==> src/rtl/mem_pkg.sv <==
// Shared definitions for the load/store unit: access-size encodings, FSM states
// and the alignment check used when a request is accepted.
package mem_pkg;

  localparam logic [1:0] SIZE_BYTE = 2'b00;
  localparam logic [1:0] SIZE_HALF = 2'b01;
  localparam logic [1:0] SIZE_WORD = 2'b10;
  localparam logic [1:0] SIZE_ILL  = 2'b11;

  typedef enum logic [2:0] {
    ST_IDLE,
    ST_RD,
    ST_CAP,
    ST_WR,
    ST_DONE
  } state_t;

  // Illegal size counts as an error, just like a misaligned half/word.
  function automatic logic misaligned(input logic [1:0] size, input logic [1:0] lane);
    logic res;
    res = 1'b1;
    case (size)
      SIZE_BYTE: res = 1'b0;
      SIZE_HALF: res = lane[0];
      SIZE_WORD: res = |lane;
      SIZE_ILL:  res = 1'b1;
    endcase
    return res;
  endfunction

endpackage

==> src/rtl/mem_lane_align.sv <==
// Little-endian lane steering: extracts and extends load data from a RAM word,
// and merges a sub-word store into the old word for read-modify-write.
module mem_lane_align
  import mem_pkg::*;
(
  input  logic [31:0] word_i,
  input  logic [1:0]  lane_i,
  input  logic [1:0]  size_i,
  input  logic        sign_i,
  input  logic [31:0] wdata_i,
  output logic [31:0] ldata_o,
  output logic [31:0] merged_o
);

  logic [7:0]  byte_sel;
  logic [15:0] half_sel;

  always_comb begin
    byte_sel = word_i[{lane_i, 3'b000} +: 8];
    half_sel = word_i[{lane_i[1], 4'b0000} +: 16];

    ldata_o = word_i;
    case (size_i)
      SIZE_BYTE: ldata_o = {{24{sign_i & byte_sel[7]}}, byte_sel};
      SIZE_HALF: ldata_o = {{16{sign_i & half_sel[15]}}, half_sel};
      default:   ldata_o = word_i;
    endcase

    merged_o = word_i;
    case (size_i)
      SIZE_BYTE: merged_o[{lane_i, 3'b000} +: 8]     = wdata_i[7:0];
      SIZE_HALF: merged_o[{lane_i[1], 4'b0000} +: 16] = wdata_i[15:0];
      default:   merged_o = wdata_i;
    endcase
  end

endmodule

==> src/rtl/mem_access_ctrl.sv <==
// Load/store unit in front of a word-wide synchronous RAM: one request at a time,
// sub-word stores by read-modify-write, loads extended before the response.
module mem_access_ctrl
  import mem_pkg::*;
#(
  parameter int AW = 10,
  parameter int DW = 32
) (
  input  logic          clk,
  input  logic          rst_n,
  input  logic          req_valid,
  output logic          req_ready,
  input  logic          req_we,
  input  logic [1:0]    req_size,
  input  logic          req_signed,
  input  logic [31:0]   req_addr,
  input  logic [DW-1:0] req_wdata,
  output logic          rsp_valid,
  output logic [DW-1:0] rsp_rdata,
  output logic          rsp_err,
  output logic          mem_we,
  output logic [AW-1:0] mem_addr,
  output logic [DW-1:0] mem_din,
  input  logic [DW-1:0] mem_dout
);

  state_t          state_q, state_d;
  logic [AW+1:0]   addr_q, addr_d;
  logic [DW-1:0]   rdata_q, rdata_d;
  logic            err_q, err_d;
  logic            we_q, we_d;
  logic [1:0]      size_q, size_d;
  logic            sgn_q, sgn_d;
  logic [DW-1:0]   wdata_q, wdata_d;

  logic            accept;
  logic            req_bad;
  logic [DW-1:0]   ldata;
  logic [DW-1:0]   merged;
  logic            unused_addr;

  assign unused_addr = ^req_addr[31:AW+2];
  assign accept      = req_valid && (state_q == ST_IDLE);
  assign req_bad     = misaligned(req_size, req_addr[1:0]);

  mem_lane_align u_align (
    .word_i   (mem_dout),
    .lane_i   (addr_q[1:0]),
    .size_i   (size_q),
    .sign_i   (sgn_q),
    .wdata_i  (wdata_q),
    .ldata_o  (ldata),
    .merged_o (merged)
  );

  always_comb begin
    state_d = state_q;
    addr_d  = addr_q;
    rdata_d = rdata_q;
    err_d   = err_q;
    we_d    = we_q;
    size_d  = size_q;
    sgn_d   = sgn_q;
    wdata_d = wdata_q;
    case (state_q)
      ST_IDLE: begin
        if (accept) begin
          addr_d  = req_addr[AW+1:0];
          rdata_d = '0;
          err_d   = req_bad;
          we_d    = req_we;
          size_d  = req_size;
          sgn_d   = req_signed;
          wdata_d = req_wdata;
          if (req_bad)                     state_d = ST_DONE;
          else if (req_we && req_size == SIZE_WORD) state_d = ST_WR;
          else                             state_d = ST_RD;
        end
      end
      ST_RD:  state_d = ST_CAP;
      // mem_dout is valid here; loads finish, sub-word stores merge and write back
      ST_CAP: begin
        if (we_q) begin
          wdata_d = merged;
          state_d = ST_WR;
        end else begin
          rdata_d = ldata;
          state_d = ST_DONE;
        end
      end
      ST_WR:   state_d = ST_DONE;
      ST_DONE: state_d = ST_IDLE;
      default: state_d = ST_IDLE;
    endcase
  end

  always_ff @(posedge clk or negedge rst_n) begin
    if (!rst_n) begin
      state_q <= ST_IDLE;
      addr_q  <= '0;
      rdata_q <= '0;
      err_q   <= 1'b0;
    end else begin
      state_q <= state_d;
      addr_q  <= addr_d;
      rdata_q <= rdata_d;
      err_q   <= err_d;
    end
  end

  always_ff @(posedge clk) begin
    we_q    <= we_d;
    size_q  <= size_d;
    sgn_q   <= sgn_d;
    wdata_q <= wdata_d;
  end

  // Port drive is decoded from state so a reset kills a pending write at once.
  assign req_ready = (state_q == ST_IDLE);
  assign rsp_valid = (state_q == ST_DONE);
  assign rsp_err   = (state_q == ST_DONE) && err_q;
  assign rsp_rdata = rdata_q;
  assign mem_we    = (state_q == ST_WR);
  assign mem_addr  = addr_q[AW+1:2];
  assign mem_din   = (state_q == ST_WR) ? wdata_q : '0;

endmodule

==> config.mk <==
export PLATFORM = ihp-sg13g2
export DESIGN_NAME = mem_access_ctrl
export DESIGN_NICKNAME = d
export VERILOG_FILES = /design/src/rtl/mem_pkg.sv /design/src/rtl/mem_lane_align.sv /design/src/rtl/mem_access_ctrl.sv
export SDC_FILE = /design/constraint.sdc
export NUM_CORES = 1
export LEC_CHECK = 0
export BUFFER_PORTS_ARGS = -buffer_cell sg13g2_buf_2
export CORE_ASPECT_RATIO = 1.4
export CORE_MARGIN = 17
export CORE_UTILIZATION = 45
export CTS_CLUSTER_SIZE = 8
export DETAILED_ROUTE_END_ITERATION = 7
export GPL_TIMING_DRIVEN = 0
export PLACE_DENSITY_LB_ADDON = 0.1
export SYNTH_ARGS = -nofsm -noshare
export SYNTH_HDL_FRONTEND = slang
export SYNTH_HIERARCHICAL = 1
export SYNTH_SLANG_ARGS = --single-unit
==> constraint.sdc <==
create_clock -name clk -period 1.5 [get_ports clk]
set_input_delay 0 -clock clk [delete_from_list [all_inputs] [get_ports clk]]
set_output_delay 0 -clock clk [all_outputs]
set_load 0.01 [all_outputs]
==> results of run 1 <==
cell usage in the layout (no fill, tap or decap), types with 9 or more instances in the layout:
| cell type | synthesis | layout |
|---|---|---|
| buf_16 | 1 | 17 |
| buf_4 | 6 | 11 |
| nor2b_1 | 15 | 13 |
| buf_8 | 14 | 18 |
| nand3_1 | 40 | 40 |
| dlygate4sd3_1 | 0 | 53 |
| buf_1 | 20 | 55 |
| o21ai_1 | 50 | 50 |
| nand2_1 | 50 | 50 |
| mux2_1 | 116 | 116 |
| a22oi_1 | 52 | 52 |
| inv_1 | 36 | 48 |
| buf_2 | 14 | 182 |
| dfrbpq_1 | 84 | 82 |
| and2_1 | 38 | 38 |
| nand2b_1 | 9 | 9 |
| nand2_2 | 11 | 11 |
| tiehi | 1 | 36 |
kinds of logic after synthesis:
group	share of synthesized area, %
AND/OR/NAND/NOR	15.9
multiplexers	21.4
AO/OA/AOI/OAI	11.1
buffers and inverters	9.48
flip-flops	41.9
other	0.0739
cell type report:
| cell class | instances | area [sq um] | area share [%] |
|---|---|---|---|
| plain buffers | 55 | 746 | 5.44 |
| clock inverters | 12 | 65.3 | 0.477 |
| repair buffers | 264 | 2780 | 20.3 |
| clock buffers | 17 | 749 | 5.47 |
| multi-input cells | 402 | 4780 | 34.9 |
| tie cells | 36 | 261 | 1.91 |
| inverters | 36 | 196 | 1.43 |
| flip-flops and latches | 84 | 4120 | 30.1 |
worst max-delay path, stage by stage, from the launching register on:
cell	delay [ns]
dfrbpq_1	0.23
buf_2	0.12
buf_4	0.12
buf_4	0.12
buf_4	0.13
buf_4	0.13
buf_8	0.10
mux2_1	0.16
mux2_1	0.11
mux2_1	0.11
through the flow:
stage	std cells	area (sq um)	util [%]	total power, mW	setup slack, ns
final	906	13700	64.8	13.4	0.0570
after global routing	906	13700	64.8	14.1	0.00281
after CTS	901	13600	64.2	13.3	0.00197
after detailed placement	818	11800	56.0	10.7	-0.359
after global placement	773	11500	54.5	10.3	0.194
after floorplan	613	10100	-	8.89	0.389
what timing repair did:
action / 4_1_cts / 5_1_grt
pin swaps: 1 / 3
setup buffers: 2 / 3
hold buffers: 52 / 1
setup endpoints to repair: 36 / 74
endpoints found under the hold margin: 52 / 1
gates resized for setup: 11 / 18
metal layers:
layer	vias up	track usage, %	wire (um)
Metal1	2677	-	-
Metal2	2496	30.8	14400
Metal3	242	16.1	11400
Metal4	2	0.365	1760
Metal5	-	0	3
sequential cells by signal (all words and copies together), names as in the netlist:
signal and count:
wdata_q 32, rsp_rdata 32, err_q 1, size_q 2, sgn_q 1, we_q 1
state_q 3, addr_q 12
report_power, final:
group	internal (mW)	total (mW)	switching, mW
clock	1.62	2.38	0.761
combinational	3.16	5.87	2.71
sequential	4.54	5.13	0.590
path summary, 6_finish.rpt:
path / end / depth (start not counted)
worst max-delay path: wdata_q[23] / 9
worst min-delay path: wdata_q[27] / 3
worst max register to register: wdata_q[23] / 9
worst min register to register: rsp_rdata[11] / 2
max in group asynchronous: rsp_rdata[4] / 4
min in group asynchronous: rsp_rdata[1] / 2
==> metrics.md, run 1 <==
| Metric | Value |
|---|---|
| #FFs+latches synth | 84 |
| Area contributors post-synth | dfrbpq_1 42%, mux2_1 21%, a22oi_1 5.7%, o21ai_1 4.6%, nand2_1 3.7% |
| Die ar. | between 30000 and 40000 sq um |
| Number of global-route vias before repair | ~5.6k |
| CTS tree | built |
| Leak | 586 nW |
| Final Wtd Congestion | roughly 0.57 |
| Vias per inst | 5.98 |
| Root buffer cell | buf_8 |
| Syn Inst Count | ~580 |
| Status | complete, but fails checks |
| Number of fill cells | between 1k and 1.5k |
| # Taps | 0 |
| Top achievable clock speed | around 700 MHz |
| CTS sink cnt | 84 |
| GR Overflow Total | 0 |
| Startpoint types | register |
| Unrepaired setup endpoints after global routing | no |
| Worst-margin pin slew | between 0.2 and 0.3 ns |
| Nets@finish | 999 |
| Final setup vio count | 0 |
| Die width | between 150 and 200 um |
| Max Cap Viol | 0 |
| CP required | 1.67 ns |
| Diode count | 0 |
| Layout cell share with drive strength beyond 1 | between 20% and 30% |
| Peak VDD IR | about 19000 uV |
| DIE HEIGHT | 209 um |
| Critical path origin | size_q[1] |
| Sequential share of the synthesized area | between 40% and 50% |
| Max-slew headroom | between 80% and 90% |
| Antenna Violating Nets Remaining | 0 |
| Failing checks | max-fanout violations |
| Antenna violations before repair | 0 |
| Max-fanout violation count | 1 |
| Post-synth top area share | 41.9% |
| Worst Hold Launch | req_wdata[27] |
| Synth unique cells | 29 |
| Arrival time worst endpoint | between 1.5 and 2 ns |
| Vias | roughly 5.4k |
| Syn avg cell area | ~17 sq um |
| Area growth, synth to finish | 39.5% |
| Worst hold margin | between 0.004 and 0.005 ns |
| H-Tree Depth | 4 |
| TNS Setup | 0 ns |
| Port Buf Inserts | 160 |
| Clock slew at reported path FFs | 0.03 ns |
| Largest net degree at the start of global routing | 17 |
| Dpl hpwl | between 20 and 25 mm |
| Post-synth top cells | 116 x mux2_1, 84 x dfrbpq_1, 52 x a22oi_1 |
| Core ar. | around 21000 sq um |
| Critical path class | reg2reg |
| DR WL/cell | 30.5 um |
| Initial Util | around 46% |
| Insertion delay to the later sink of the worst-skew pair | about 0.30 ns |
| CTS Buf Count | 17 |
| Total Wirelength | 27.6 mm |
| Post-Syn Area | about 9800 sq um |
| Bufs on Longest Clock Path | 2 |
| FF-to-FF Start | size_q[1] |
| Top Ports | between 150 and 200 |
| Initial DRC count | 460 |
| Hold Vio Cnt, Final | 0 |
| Clk_skew | about 0.011 ns |
| Crit path max fanout | 8 |
| Reg2Reg Setup Slack | between 0.05 and 0.06 ns |
| Crit. End Element | register |
| Synth Flop Type | dfrbpq_1 |
| Final min period | approximately 1.4 ns |
| FP Rows | 45 |
| 1st-pass router iterations | 5 |
| Area leader, netlist | dfrbpq_1 |
| DRC | 0 |
| Hold WC Path Type | in2reg |
| Pins Over Slew Limit | 0 |
| First-pass GRT wire length | a little over 40 mm |
| Pwr/cell area | 977 nW/um^2 |
| Synth warn | 4 |
| Top-count cell post-synth | mux2_1 |
| Tot GR Track Use | 11.3% |
| Final period util | 96.2% |
No activity file was read; power rests on OpenSTA's default activity.
==> run 2: changes to the inputs <==
- CORE_UTILIZATION: 45 -> 39
==> run 2 against run 1 <==
Effect of this change: the flow still finishes with violations (max-fanout violations); final area rose by 0.16%; highest routed layer unchanged; sequential power about the same; first-iteration DRC count shrank 7.6%; register-to-register slack improved by 0.04 ns; non-clock buffer count stayed put.
==> metrics.md, run 2 (synthesis results as in run 1) <==
| Metric | Value |
|---|---|
| Worst Hold Launch | mem_dout[18] |
| Worst Reg-to-Reg Cells | 9 (unchanged) |
| Final period util | 93.8% (-2.4 points) |
| Vias | 5351 (-1.2%) |
| Die width | 168 um (+5.8%) |
| GR Overflow Total | 0 (unchanged) |
| Hold depth | 5 (+2) |
| DP Worst Slack | -0.364 ns (-0.00493 ns) |
| First-pass GRT wire length | 41.2 mm (+0.25%) |
| Area growth, synth to finish | 39.7% |
| Arrival time worst endpoint | 1.59 ns (-0.02 ns) |
| Largest net degree at the start of global routing | 17 (unchanged) |
| Core ar. | 24700 sq um (+17%) |
| Top achievable clock speed | 711 MHz (+2.5%) |
| Initial DRC count | 425 (-7.6%) |
| Nets@finish | 999 (unchanged) |
| Hold WC Path Type | in2reg |
| Critical path class | reg2reg |
| Port Buf Inserts | 160 (unchanged) |
| CTS tree | built |
| CP max-delay cell | dfrbpq_2 |
| Crit path cell chain | buf_2, buf_4, buf_2, buf_4, buf_2, buf_8, mux2_1, mux2_1, mux2_1 |
| Clk_skew | 0.00771 ns (-0.00347 ns) |
| # Taps | 0 (unchanged) |
| DR WL/cell | 31.2 um (+2.3%) |
| FF-to-FF Start | size_q[1] |
| Tot GR Track Use | 10.2% (-1.1 points) |
| DIE HEIGHT | 222 um (+6.2%) |
| Crit. End Element | register |
| Unrepaired setup endpoints after global routing | no |
| Min setup slack post-route | 0.0928 ns (+0.0357 ns) |
| WP buf/inv | 6 (unchanged) |
| Top Ports | 181 (unchanged) |
| Status | complete, but fails checks |
| Reg-to-Reg End | wdata_q[23] |
| Vias per inst | 5.91 (-1.2%) |
| Pwr/cell area | 976 nW/um^2 (about the same) |
| Number of fill cells | 1347 (+29%) |
| Most common cell after layout, fill and taps aside | buf_2 |
| CP required | 1.68 ns (about the same) |
| Crit path largest cell delay | 0.20 ns (-0.03 ns) |
| Reg2Reg Setup Slack | 0.09 ns (+0.04 ns) |
| Failing checks | max-fanout violations |
| Peak VDD IR | 16500 uV (-14%) |
| Final min period | 1.41 ns (-0.0357 ns) |
| Max Cap Viol | 0 (unchanged) |
| Crit path max fanout | 8 (unchanged) |
| Pins Over Slew Limit | 0 (unchanged) |
| Die ar. | 37300 sq um (+12%) |
| Initial Util | 39.7% (-6.7 points) |
| H-Tree Depth | 4 (unchanged) |
| Diode count | 0 (unchanged) |
| Leak | 806 nW (+37%) |
| Clock slew at reported path FFs | 0.03 ns (about the same) |
| Number of global-route vias before repair | 5522 (-0.81%) |
| CTS Buf Count | 17 (unchanged) |
| Root buffer cell | buf_8 |
| Antenna violations before repair | 0 (unchanged) |
| Total Wirelength | 28.2 mm (+2.3%) |
| Most frequent cells in the layout | 188 x buf_2, 116 x mux2_1, 81 x dfrbpq_1 |
| Max-fanout violation count | 1 (unchanged) |
| Final setup vio count | 0 (unchanged) |
| Worst-margin pin slew | 0.337 ns (+0.0435 ns) |
| Final Wtd Congestion | 0.549 (-4.5%) |
| Bufs on Longest Clock Path | 2 (unchanged) |
| 1st-pass router iterations | 6 (+1) |
| Startpoint types | register |
| Hold Path End | rsp_rdata[18] |
| Insertion delay to the later sink of the worst-skew pair | 0.30 ns (about the same) |
| CTS sink cnt | 84 (unchanged) |
| Tot Pwr | 13.4 mW (about the same) |
| Hold Vio Cnt, Final | 0 (unchanged) |
| Antenna Violating Nets Remaining | 0 (unchanged) |
| Largest delay share family, worst path | buffers and inverters |
| Critical path origin | size_q[1] |
| Max-slew headroom | 86.6% (-1.7 points) |
| DRC | 0 (unchanged) |
| Dpl hpwl | 22.9 mm (+2.1%) |
| FP Rows | 49 (+8.9%) |
| Layout cell share with drive strength beyond 1 | 28.4% (+0.55 points) |
## run 2: how the worst max path moves through the flow
stage	slack, ns	end	depth (start not counted)
2_1_floorplan	0.39	wdata_q[0]	8
3_3_place_gp	0.20	wdata_q[19]	6
3_5_place_dp	-0.36	wdata_q[21]	9
4_1_cts	0.003	rsp_rdata[2]	10
5_1_grt	0.003	mem_din[19]	7
6_report	0.09	wdata_q[23]	9
## run 2: layer usage
metal   global-route usage, %  routed length, um
Metal5                      0                 74
Metal3                   15.5              11900
Metal2                   25.9              14400
Metal4                  0.953               1780
## run 2: through the flow
stage / area (sq um) / hold WS, ns / utilization (%) / TNS (ns) / instances
after floorplan: 10100 / 0.0970 / - / 0 / 613
after global placement: 11500 / 0.194 / 46.6 / 0 / 773
after detailed placement: 11800 / 0.193 / 47.9 / -5.05 / 818
after CTS: 13600 / 0.00259 / 55.1 / 0 / 902
after global routing: 13700 / 0.00108 / 55.5 / 0 / 906
final: 13700 / 0.0111 / 55.5 / 0 / 906
## run 2: final cells by class
class | instances | area, sq um | share of cell area, %
Clock buffer | 17 | 749 | 5.46
Buffer | 55 | 735 | 5.36
Multi-Input combinational cell | 402 | 4780 | 34.8
Tie cell | 36 | 261 | 1.90
Inverter | 36 | 196 | 1.43
Clock inverter | 12 | 65.3 | 0.476
Timing Repair Buffer | 264 | 2820 | 20.5
Sequential cell | 84 | 4120 | 30.0
## run 2: where the power goes
part           internal (mW)  switching [mW]
sequential              4.54           0.583
combinational           3.18            2.70
clock                   1.62           0.772
total                   9.34            4.05
## run 2: tightest hold or removal path: cells and delay by family
kind	cells	cell delay [ns]
compound gates	1	0.04
simple gates	3	0.15
buf+inv	1	0.08
## run 2: repair_timing
item | 4_1_cts | 5_1_grt
hold buffers | 54 | 0
hold endpoints to repair | 54 | 0
endpoints found under the setup margin | 44 | 76
pin swaps | 1 | 6
gates resized for setup | 10 | 20
setup buffers | 1 | 3
